--- src/rtl/bist_scheduler_if.sv ---
`timescale 1ns/1ps
`default_nettype none
// ============================================================================
// bist_scheduler_if : requester / pulse-controller signal bundle for bist_scheduler
// Rev 1.0
// ============================================================================
interface bist_scheduler_if #(
   parameter int NUM_REQ = 4,
   parameter int CNT_W   = 8
);
   logic [NUM_REQ-1:0] req;
   logic [NUM_REQ-1:0] gnt;
   logic [NUM_REQ-1:0] done;
   logic [NUM_REQ-1:0] err;
   logic               ctl_start;
   logic               ctl_running;
   logic               ctl_bist_end;
   logic               busy;
   logic [CNT_W-1:0]   session_cnt;

   modport slave (
      input  req, ctl_running, ctl_bist_end,
      output gnt, done, err, ctl_start, busy, session_cnt
   );

   modport master (
      output req, ctl_running, ctl_bist_end,
      input  gnt, done, err, ctl_start, busy, session_cnt
   );
endinterface
`default_nettype wire

--- src/rtl/bist_scheduler.sv ---
`timescale 1ns/1ps
`default_nettype none
// ============================================================================
// bist_scheduler : round-robin sharing of one BIST pulse controller
// Rev 1.0
// ============================================================================
module bist_scheduler #(
   parameter int NUM_REQ = 4,
   parameter int TIMEOUT = 255,
   parameter int CNT_W   = 8
) (
   input wire logic        clk,
   input wire logic        reset,
   bist_scheduler_if.slave bus
);
   localparam int               PTR_W     = (NUM_REQ > 1) ? $clog2(NUM_REQ) : 1;
   localparam logic [CNT_W-1:0] C_TIMEOUT = CNT_W'(TIMEOUT);
   localparam logic [PTR_W-1:0] C_PTR_RST = PTR_W'(NUM_REQ - 1);

   typedef enum logic [2:0] {
      S_IDLE     = 3'd0,
      S_START    = 3'd1,
      S_WAIT_RUN = 3'd2,
      S_WAIT_END = 3'd3,
      S_DONE     = 3'd4,
      S_ERROR    = 3'd5
   } state_t;

   state_t             r_state;
   logic [NUM_REQ-1:0] r_gnt;
   logic [NUM_REQ-1:0] r_done;
   logic [NUM_REQ-1:0] r_err;
   logic               r_start;
   logic               r_busy;
   logic [CNT_W-1:0]   r_cnt;
   logic [CNT_W-1:0]   r_timer;
   logic [PTR_W-1:0]   r_ptr;

   logic               w_found;
   logic [PTR_W-1:0]   w_winner;
   logic [PTR_W-1:0]   w_cand;
   logic [NUM_REQ-1:0] w_onehot;
   int                 w_idx;

   // Search starts just above the last winner so a held request yields to others.
   always_comb begin
      w_found  = 1'b0;
      w_winner = '0;
      w_idx    = 0;
      w_cand   = '0;
      for (int k = 1; k <= NUM_REQ; k++) begin
         w_idx  = (int'(r_ptr) + k) % NUM_REQ;
         w_cand = PTR_W'(w_idx);
         if (!w_found && bus.req[w_cand]) begin
            w_found  = 1'b1;
            w_winner = w_cand;
         end
      end
      w_onehot = {{(NUM_REQ-1){1'b0}}, 1'b1} << w_winner;
   end

   always_ff @(posedge clk or posedge reset) begin
      if (reset) begin
         r_state <= S_IDLE;
         r_gnt   <= '0;
         r_done  <= '0;
         r_err   <= '0;
         r_start <= 1'b0;
         r_busy  <= 1'b0;
         r_cnt   <= '0;
         r_timer <= '0;
         r_ptr   <= C_PTR_RST;
      end else begin
         r_done  <= '0;
         r_err   <= '0;
         r_start <= 1'b0;
         case (r_state)
            S_IDLE: begin
               if (w_found) begin
                  r_gnt   <= w_onehot;
                  r_ptr   <= w_winner;
                  r_start <= 1'b1;
                  r_busy  <= 1'b1;
                  r_state <= S_START;
               end
            end
            S_START: begin
               r_timer <= '0;
               r_state <= S_WAIT_RUN;
            end
            S_WAIT_RUN: begin
               if (bus.ctl_running) begin
                  r_timer <= '0;
                  r_state <= S_WAIT_END;
               end else if (r_timer == C_TIMEOUT) begin
                  r_err   <= r_gnt;
                  r_gnt   <= '0;
                  r_state <= S_ERROR;
               end else begin
                  r_timer <= r_timer + 1'b1;
               end
            end
            S_WAIT_END: begin
               // Only reached after running was seen, so a stale bist_end cannot end the session.
               if (!bus.ctl_running && bus.ctl_bist_end) begin
                  r_done  <= r_gnt;
                  r_gnt   <= '0;
                  r_cnt   <= r_cnt + 1'b1;
                  r_state <= S_DONE;
               end else if (r_timer == C_TIMEOUT) begin
                  r_err   <= r_gnt;
                  r_gnt   <= '0;
                  r_state <= S_ERROR;
               end else begin
                  r_timer <= r_timer + 1'b1;
               end
            end
            S_DONE, S_ERROR: begin
               r_busy  <= 1'b0;
               r_state <= S_IDLE;
            end
            default: begin
               r_gnt   <= '0;
               r_busy  <= 1'b0;
               r_state <= S_IDLE;
            end
         endcase
      end
   end

   assign bus.gnt         = r_gnt;
   assign bus.done        = r_done;
   assign bus.err         = r_err;
   assign bus.ctl_start   = r_start;
   assign bus.busy        = r_busy;
   assign bus.session_cnt = r_cnt;

endmodule
`default_nettype wire

--- src/flat_wrapper.sv ---
// flat-port wrapper written by rule: the top's interface ports become plain ports
module bist_scheduler_flat 
#(
   parameter int NUM_REQ = 4,
   parameter int TIMEOUT = 255,
   parameter int CNT_W   = 8
)
  (clk, reset, bus_req, bus_ctl_running, bus_ctl_bist_end, bus_gnt, bus_done, bus_err, bus_ctl_start, bus_busy, bus_session_cnt);
  bist_scheduler_if #(.NUM_REQ(NUM_REQ), .CNT_W(CNT_W)) bus_i ();
  input wire logic clk;
  input wire logic reset;
  input wire logic [$bits(bus_i.req)-1:0] bus_req;
  input wire logic [$bits(bus_i.ctl_running)-1:0] bus_ctl_running;
  input wire logic [$bits(bus_i.ctl_bist_end)-1:0] bus_ctl_bist_end;
  output wire logic [$bits(bus_i.gnt)-1:0] bus_gnt;
  output wire logic [$bits(bus_i.done)-1:0] bus_done;
  output wire logic [$bits(bus_i.err)-1:0] bus_err;
  output wire logic [$bits(bus_i.ctl_start)-1:0] bus_ctl_start;
  output wire logic [$bits(bus_i.busy)-1:0] bus_busy;
  output wire logic [$bits(bus_i.session_cnt)-1:0] bus_session_cnt;
  assign bus_i.req = bus_req;
  assign bus_i.ctl_running = bus_ctl_running;
  assign bus_i.ctl_bist_end = bus_ctl_bist_end;
  assign bus_gnt = bus_i.gnt;
  assign bus_done = bus_i.done;
  assign bus_err = bus_i.err;
  assign bus_ctl_start = bus_i.ctl_start;
  assign bus_busy = bus_i.busy;
  assign bus_session_cnt = bus_i.session_cnt;
  bist_scheduler #(.NUM_REQ(NUM_REQ), .TIMEOUT(TIMEOUT), .CNT_W(CNT_W)) u_core (.clk(clk), .reset(reset), .bus(bus_i));
endmodule
--- config.mk ---
export PLATFORM = ihp-sg13g2
export DESIGN_NAME = bist_scheduler_flat
export DESIGN_NICKNAME = d
export VERILOG_FILES = /design/src/rtl/bist_scheduler_if.sv /design/src/rtl/bist_scheduler.sv /design/src/flat_wrapper.sv
export SDC_FILE = /design/constraint.sdc
export NUM_CORES = 1
export LEC_CHECK = 0
export ABC_AREA = 1
export BUFFER_PORTS_ARGS = -buffer_cell sg13g2_buf_4
export CORE_ASPECT_RATIO = 0.6
export CORE_UTILIZATION = 50
export DETAILED_ROUTE_END_ITERATION = 6
export GPL_TIMING_DRIVEN = 0
export PLACE_DENSITY_LB_ADDON = 0.25
export SLEW_MARGIN = 20
export SYNTH_ARGS = -nofsm -noshare
export SYNTH_HDL_FRONTEND = slang
export SYNTH_SLANG_ARGS = --single-unit
--- constraint.sdc ---
create_clock -name clk -period 1.24 [get_ports clk]
set_input_delay 0.186 -clock clk [delete_from_list [all_inputs] [get_ports clk]]
set_output_delay 0.186 -clock clk [all_outputs]
set_load 0.02 [all_outputs]
==> run metrics, run 1 <==
DP Cell Count 250; drt wl/cell 20.00 um; number of setup violations in the final report 0; finished layout cell area 3981 um^2; chip height 97.05 um; drt total wl 5379 um; area growth from synthesis to layout 24.09%; worst setup path category register to register; number of hold-slack violations in the final timing report 0; post-synthesis area per instance 14.92 um^2; DRC violations left 0; weighted congestion reported at the end of routability-driven placement 0.4915; DPL Wire Length 4097 um; count of different cell masters after synthesis 21; Max Buffers Root-to-Sink 2; clock buffer count from CTS 9; layout cell share with drive strength beyond 1 28.25%; antenna violation net count after detailed routing 0; clock skew 3.613 ps; die outline area 13430 um^2; GRT Metal4 Usage 0%; pwr dens 998.3 nW/um^2; TritonCTS Sinks 35; largest net degree at the start of global routing 9; tap cell count 0; slew of the pin with the lowest slew margin 236.7 ps; number of design-rule violations left by the first detailed-router iteration 53; area of the core 6213 um^2; fmax 866.6 MHz; TritonCTS clock tree built; horizontal die dimension 138.4 um; number of cells in the finished layout apart from fillers 269; leading cell type in the layout, fill and taps excluded nand2_1; Final Total Pwr 3974 uW; type of origin of the critical path register; number of cell rows 16; Synth warnings 1; via count of the first global-routing pass 1535; number of storage elements in the synthesis netlist 35; worst ir drop on vdd 11.63 mV; gate count after technology mapping 215; tightest hold margin 269.4 ps; detailed-route via count 1407; footprint of the multi-input gates 1299 um^2; Boundary Pins 30; # fillers 324; most frequent cells in the layout 47 x nand2_1, 39 x buf_4, 35 x inv_1; number of port buffers 29; max_cap viols 0; Netlist Area Pre-Place 3208 um^2; data arrival time of the critical path 1260 ps; critical path capture point type register; max-slew violation count 0; GRT Metal2 Usage 13.30%; first drt pass iteration count 3; post-placement cell area 3672 um^2; starting utilization of the core area 51.64%; via-per-instance ratio 5.230; headroom to the max-slew limit 90.56%; number of antenna violations at the first check in global routing 0; kind of path behind the tightest hold check input pin to register; required time of the critical path 1340 ps; CTS H-Tree Depth 3; critical path fanouts, max 8; post-synth net total 223; Most Crowded Layer GR Metal2; sequential area share after synthesis 53.45%; first-pass GRT wire length 8841 um; leftover overflow at the end of global routing 0; Global Route Metal3 Usage 10.61%; clock latency on the worst-skew pair 220 ps; aggregate global-route resource usage 5.894%; Clock Pin Slew Worst Setup and Hold Paths 40 ps; Static Leakage 0.1645 uW; ratio of final minimum period to clock period 93.05%; register cell area after layout 1718 um^2; buffer type at the clock tree root buf_4; diode insertion count for antenna repair 0; min cycle time layout 1154 ps; outcome finished, final reports clean; Nets 274; number of max-fanout violations in the final report 0
==> registers in the layout, summed over array words and instances (netlist names) <==
register                cells
u_core.bus.session_cnt      8
u_core.r_timer              8
u_core.bus.done             4
u_core.bus.err              4
u_core.bus.gnt              4
u_core.r_state              3
u_core.r_ptr                2
u_core.bus.busy             1
u_core.bus.ctl_start        1
==> cells in the mapped netlist <==
cell | count | area, um^2
a21oi_1 | 10 | 90.72
and3_1 | 1 | 12.70
buf_8 | 1 | 23.59
dfrbpq_1 | 35 | 1715
inv_1 | 31 | 168.7
inv_2 | 6 | 43.55
inv_4 | 1 | 10.89
nand2_1 | 54 | 391.9
nand2_2 | 6 | 65.32
nand2b_1 | 3 | 27.22
nand3_1 | 3 | 27.22
nand4_1 | 2 | 21.77
nor2_1 | 19 | 137.9
nor2_2 | 4 | 43.55
nor2b_1 | 2 | 18.14
nor3_1 | 9 | 81.65
nor3_2 | 1 | 16.33
nor4_1 | 1 | 10.89
o21ai_1 | 14 | 127.0
xnor2_1 | 9 | 130.6
xor2_1 | 3 | 43.55
==> power by group <==
part,switching (uW),total [uW],internal (uW)
combinational,796,1390,591
sequential,146,2050,1900
clock,264,542,278
total,1210,3970,2770
==> worst max-delay path: stages (launching register included) <==
cell      delay (ps)
dfrbpq_1         190
buf_8             80
buf_16            70
inv_8             30
nand2_1           40
nand2_2           80
nor2_2           110
nand2_2           60
nand2_1           40
nand2_1           60
nand2_2           50
nand2_2           50
nor2_2            80
nand2_1           60
nand2_1           30
==> metrics by stage <==
| stage | util (%) | setup slack [ps] | TNS (ps) |
|---|---|---|---|
| 4_1_cts | 62.35 | 4.714 | 0 |
| 3_5_place_dp | 59.11 | -186.2 | -983.3 |
| 5_1_grt | 64.08 | -30.64 | -38.56 |
| 2_1_floorplan | - | 160.2 | 0 |
| 6_report | 64.08 | 86.12 | 0 |
| 3_3_place_gp | 58.41 | -43.75 | -1385 |
==> repair_timing <==
action	in CTS	in global routing
hold endpoints to repair	0	0
hold buffers	0	0
pin swaps	2	6
setup buffers	2	3
endpoints found under the setup margin	7	17
gates resized for setup	6	17
==> kinds of logic (layout without fill, tap and decap cells) <==
logic type / Yosys count / count (layout) / share of synthesized area, %
flip-flops: 35 / 35 / 53.45
buffers and inverters: 39 / 93 / 7.692
AO/OA/AOI/OAI: 24 / 24 / 6.787
AND/OR/NAND/NOR: 105 / 105 / 26.64
XOR/XNOR: 12 / 12 / 5.430
==> metal layers <==
metal,vias up,wire (um)
Metal1,796,-
Metal2,604,2732
Metal3,7,2622
Metal4,0,24
Metal5,-,0
==> final cells by class <==
type                    count  share of cell area, %
repair buffers             40                  13.72
multi-input cells         141                  32.63
plain buffers               1                 0.5925
flip-flops and latches     35                  43.16
clock inverters             5                 0.6837
clock buffers               9                  3.282
inverters                  38                  5.925
==> worst paths after layout <==
kind	cells after the start	start	end	slack (ps)
max	14	u_core.r_ptr[0]$_DFFE_PP1P_	u_core.bus.gnt[1]$_DFFE_PP0P_	90
max reg2reg	14	u_core.r_ptr[0]$_DFFE_PP1P_	u_core.bus.gnt[1]$_DFFE_PP0P_	90
min in group asynchronous	3	reset	u_core.r_timer[2]$_DFFE_PP0P_	390
max in group asynchronous	4	reset	u_core.bus.done[0]$_DFF_PP0_	530
min reg2reg	1	u_core.bus.session_cnt[7]$_DFFE_PP0P_	u_core.bus.session_cnt[7]$_DFFE_PP0P_	290
min	5	bus_ctl_running	u_core.r_state[0]$_DFFE_PP0P_	270
(Power assumes the default switching activity.)
==> run 2: changes to the inputs <==
Settings changed: RECOVER_POWER from default to 100.
==> run 2 against run 1 <==
Die area unchanged. First-iteration DRC count rose by 5.7%. Via count is 0.64% higher. Sequential power is essentially flat. Flip-flop and latch count stayed put. Hold slack about the same. Largest cell class unchanged.
==> run metrics, run 2 (synthesized netlist as in run 1, its figures left out) <==
outcome finished, final reports clean; Max Buffers Root-to-Sink 2; TritonCTS clock tree built; number of hold-slack violations in the final timing report 0; number of cells in the finished layout apart from fillers 269; Static Leakage 0.1682 uW; DRC violations left 0; tap cell count 0; critical path fanouts, max 8; clock skew 3.637 ps; starting utilization of the core area 51.64%; number of max-fanout violations in the final report 0; diode insertion count for antenna repair 0; via count of the first global-routing pass 1535; number of cell rows 16; weighted congestion reported at the end of routability-driven placement 0.4915; number of setup violations in the final report 0; Nets 274; most frequent cells in the layout 47 x nand2_1, 35 x inv_1, 33 x dfrbpq_1; die outline area 13430 um^2; data arrival time of the critical path 1250 ps; smallest setup slack after layout 86.76 ps; kind of path behind the tightest hold check input pin to register; area growth from synthesis to layout 19.12%; finished layout cell area 3821 um^2; horizontal die dimension 138.4 um; headroom to the max-slew limit 90.57%; slew of the pin with the lowest slew margin 236.4 ps; # fillers 341; number of design-rule violations left by the first detailed-router iteration 56; pwr dens 1015 nW/um^2; via-per-instance ratio 5.264; antenna violation net count after detailed routing 0; first-pass GRT wire length 8841 um; post-placement cell area 3672 um^2; clock latency on the worst-skew pair 210 ps; leftover overflow at the end of global routing 0; first drt pass iteration count 4; tightest hold margin 269.8 ps; fmax 867.1 MHz; CTS H-Tree Depth 3; drt total wl 5331 um; worst setup path category register to register; worst ir drop on vdd 19.19 mV; aggregate global-route resource usage 5.894%; Final Total Pwr 3877 uW; Boundary Pins 30; DPL Wire Length 4097 um; Clock Pin Slew Worst Setup and Hold Paths 40 ps; ratio of final minimum period to clock period 93.00%; area of the core 6213 um^2; number of antenna violations at the first check in global routing 0; required time of the critical path 1340 ps; leading cell type in the layout, fill and taps excluded nand2_1; layout cell share with drive strength beyond 1 19.70%; max-slew violation count 0; pre-CTS worst setup slack -186.2 ps; drt wl/cell 19.82 um; hold bufs inserted after CTS 0; detailed-route via count 1416; buffer type at the clock tree root buf_4; TritonCTS Sinks 35; DP Cell Count 250; min cycle time layout 1153 ps; max_cap viols 0; chip height 97.05 um; number of port buffers 29; largest net degree at the start of global routing 9; type of origin of the critical path register; critical path capture point type register; clock buffer count from CTS 9
## run 2: layout make-up
type	instances	area [um^2]	area share, %
flip-flops and latches	35	1718	44.97
multi-input cells	141	1299	34.00
repair buffers	40	386.5	10.11
inverters	38	235.9	6.173
clock buffers	9	130.6	3.419
clock inverters	5	27.22	0.7123
plain buffers	1	23.59	0.6173
## run 2: what timing repair did
action,4_1_cts,5_1_grt
pin swaps,2,6
setup buffers,2,3
resized for setup,6,17
endpoints found under the setup margin,7,17
## run 2: worst paths after layout
check	startpoint	end	slack, ps	cells past startpoint
setup / recovery	u_core.r_ptr[0]$_DFFE_PP1P_	u_core.bus.gnt[1]$_DFFE_PP0P_	90	14
hold / removal	bus_ctl_running	u_core.r_state[0]$_DFFE_PP0P_	270	5
setup reg to reg	u_core.r_ptr[0]$_DFFE_PP1P_	u_core.bus.gnt[1]$_DFFE_PP0P_	90	14
hold reg to reg	u_core.bus.session_cnt[7]$_DFFE_PP0P_	u_core.bus.session_cnt[7]$_DFFE_PP0P_	290	1
max in group asynchronous	reset	u_core.bus.done[0]$_DFF_PP0_	400	4
min in group asynchronous	reset	u_core.r_timer[2]$_DFFE_PP0P_	530	3
## run 2: metrics by stage
step           utilization (%)  TNS (ps)
2_1_floorplan                -         0
3_5_place_dp             59.11    -983.3
6_report                 61.51         0
5_1_grt                  61.51    -38.56
4_1_cts                  62.35         0
3_3_place_gp             58.41     -1385
## run 2: report_power, final
part | switching [uW] | internal, uW
Sequential | 139 | 1900
Clock | 263 | 278
Combinational | 796 | 503
Total | 1200 | 2680
## run 2: worst max-delay path, stage by stage (launching register included)
cell and delay, ps:
dfrbpq_1 190, buf_8 80, buf_16 70, inv_8 30, nand2_1 40, nand2_2 80
nor2_2 110, nand2_2 60, nand2_1 40, nand2_1 60, nand2_2 50, nand2_2 50
nor2_2 80, nand2_1 60, nand2_1 30
## run 2: per-layer routing
layer	vias to the layer above	routed length [um]	global-route usage [%]
Metal1	796	-	-
Metal5	-	0	0
Metal3	7	2606	10.61
Metal2	613	2700	13.30
Metal4	0	24	0
==> run 3: changes to the inputs <==
Settings changed: ABC_CLOCK_PERIOD_IN_PS from default to 1200.
Clock period 1.24 ns to 1.2 ns, I/O delays scaled along.
==> run 3 against run 2 <==
Flip-flop and latch count is the same. Sequential power grew 3%. Clock-buffer cell count is the same. Via count is essentially flat. Die area is the same. Clock skew is essentially flat.
==> run metrics, run 3 (synthesized netlist as in run 1, its figures left out) <==
number of port buffers 29; via count of the first global-routing pass 1529; largest net degree at the start of global routing 9; chip height 97.05 um; number of max-fanout violations in the final report 0; critical path fanouts, max 8; number of cell rows 16; leftover overflow at the end of global routing 0; clock latency on the worst-skew pair 210 ps; first drt pass iteration count 4; Boundary Pins 30; critical path capture point type register; leading cell type in the layout, fill and taps excluded nand2_1; min cycle time layout 1127 ps; CTS H-Tree Depth 3; TritonCTS clock tree built; hold bufs inserted after CTS 0; worst setup path category register to register; horizontal die dimension 138.4 um; via-per-instance ratio 5.190; headroom to the max-slew limit 90.63%; pwr dens 1046 nW/um^2; number of antenna violations at the first check in global routing 0; number of cells in the finished layout apart from fillers 273; worst ir drop on vdd 13.47 mV; Max Buffers Root-to-Sink 2; kind of path behind the tightest hold check input pin to register; starting utilization of the core area 51.64%; number of design-rule violations left by the first detailed-router iteration 57; layout cell share with drive strength beyond 1 22.34%; outcome finished, final reports clean; Register-to-Register Setup Slack 70 ps; data arrival time of the critical path 1230 ps; area of the core 6213 um^2; Setup TNS 0 ps; Nets 278; antenna violation net count after detailed routing 0; DRC violations left 0; drt wl/cell 19.81 um; max_cap viols 0; detailed-route via count 1417; most frequent cells in the layout 39 x nand2_1, 35 x inv_1, 35 x buf_1; fmax 887.5 MHz; DP Cell Count 250; Static Leakage 0.1658 uW; smallest setup slack after layout 73.19 ps; drt total wl 5407 um; TritonCTS Sinks 35; DPL Wire Length 4097 um; number of setup violations in the final report 0; diode insertion count for antenna repair 0; clock skew 3.634 ps; tap cell count 0; Clock Pin Slew Worst Setup and Hold Paths 40 ps; required time of the critical path 1300 ps; max-slew violation count 0; number of hold-slack violations in the final timing report 0; unrepaired setup endpoints after global routing yes; clock buffer count from CTS 9; ratio of final minimum period to clock period 93.90%; area growth from synthesis to layout 20.87%; buffer type at the clock tree root buf_4; slew of the pin with the lowest slew margin 235.0 ps; type of origin of the critical path register; weighted congestion reported at the end of routability-driven placement 0.4915; pre-CTS worst setup slack -226.2 ps; die outline area 13430 um^2; aggregate global-route resource usage 5.879%; first-pass GRT wire length 8812 um
==> run 3: changes by cell type in the layout (fill, tap and decap cells not counted) <==
| cell | delta |
|---|---|
| a21oi_2 | -1 |
| nand2_1 | -8 |
| buf_1 | +4 |
| nor2_2 | +1 |
| nor2_1 | -1 |
| nand2_2 | +8 |
| a21oi_1 | +1 |
==> run 3: metrics by stage <==
stage	power, uW	area (um^2)	utilization, %	hold WS, ps
global route	4318	3877	62.41	263.3
finish	4056	3877	62.41	264.8
detailed placement	3372	3672	59.11	284.1
global placement	3340	3629	58.41	272.4
CTS	3985	3885	62.53	253.6
floorplan	2963	3208	-	267.9
==> run 3: worst max-delay path: stages (launching register included) <==
cell      delay, ps
dfrbpq_1        190
buf_8            80
buf_16           70
inv_8            30
nand2_2          30
nand2_2          70
nor2_2          120
nand2_2          70
nand2_2          40
nand2_2          40
nand2_2          40
nand2_2          50
nor2_2           80
nand2_1          60
nand2_1          30
==> run 3: cell type report <==
class	instances	area (um^2)
clock buffers	9	130.6
inverters	38	235.9
flip-flops and latches	35	1718
multi-input cells	141	1326
repair buffers	44	415.5
fillers	333	2335
plain buffers	1	23.59
clock inverters	5	27.22
==> run 3: what timing repair did <==
action / CTS / global route
endpoints found under the setup margin: 8 / 21
pin swaps: 3 / 11
gates resized for setup: 7 / 24
setup buffers: 3 / 6
cloned: 0 / 0
==> run 3: power by group <==
part	switching, uW	internal [uW]	total (uW)
registers	144	1960	2110
clock network	271	287	558
logic	850	542	1390
==> run 3: per-layer routing <==
layer | routed length (um) | track usage [%] | vias up
Metal1 | - | - | 801
Metal4 | 55 | 0 | 0
Metal5 | 0 | 0 | -
Metal3 | 2591 | 10.56 | 14
Metal2 | 2760 | 13.30 | 602
==> run 3: final timing paths <==
check                                                        end                             startpoint  cells after the start
max                                u_core.bus.gnt[1]$_DFFE_PP0P_            u_core.r_ptr[0]$_DFFE_PP1P_                     14
min                                u_core.r_state[0]$_DFFE_PP0P_                        bus_ctl_running                      5
max reg2reg                        u_core.bus.gnt[1]$_DFFE_PP0P_            u_core.r_ptr[0]$_DFFE_PP1P_                     14
min reg2reg                u_core.bus.session_cnt[7]$_DFFE_PP0P_  u_core.bus.session_cnt[7]$_DFFE_PP0P_                      1
max in group asynchronous           u_core.bus.done[0]$_DFF_PP0_                                  reset                      4
min in group asynchronous          u_core.r_timer[2]$_DFFE_PP0P_                                  reset                      3
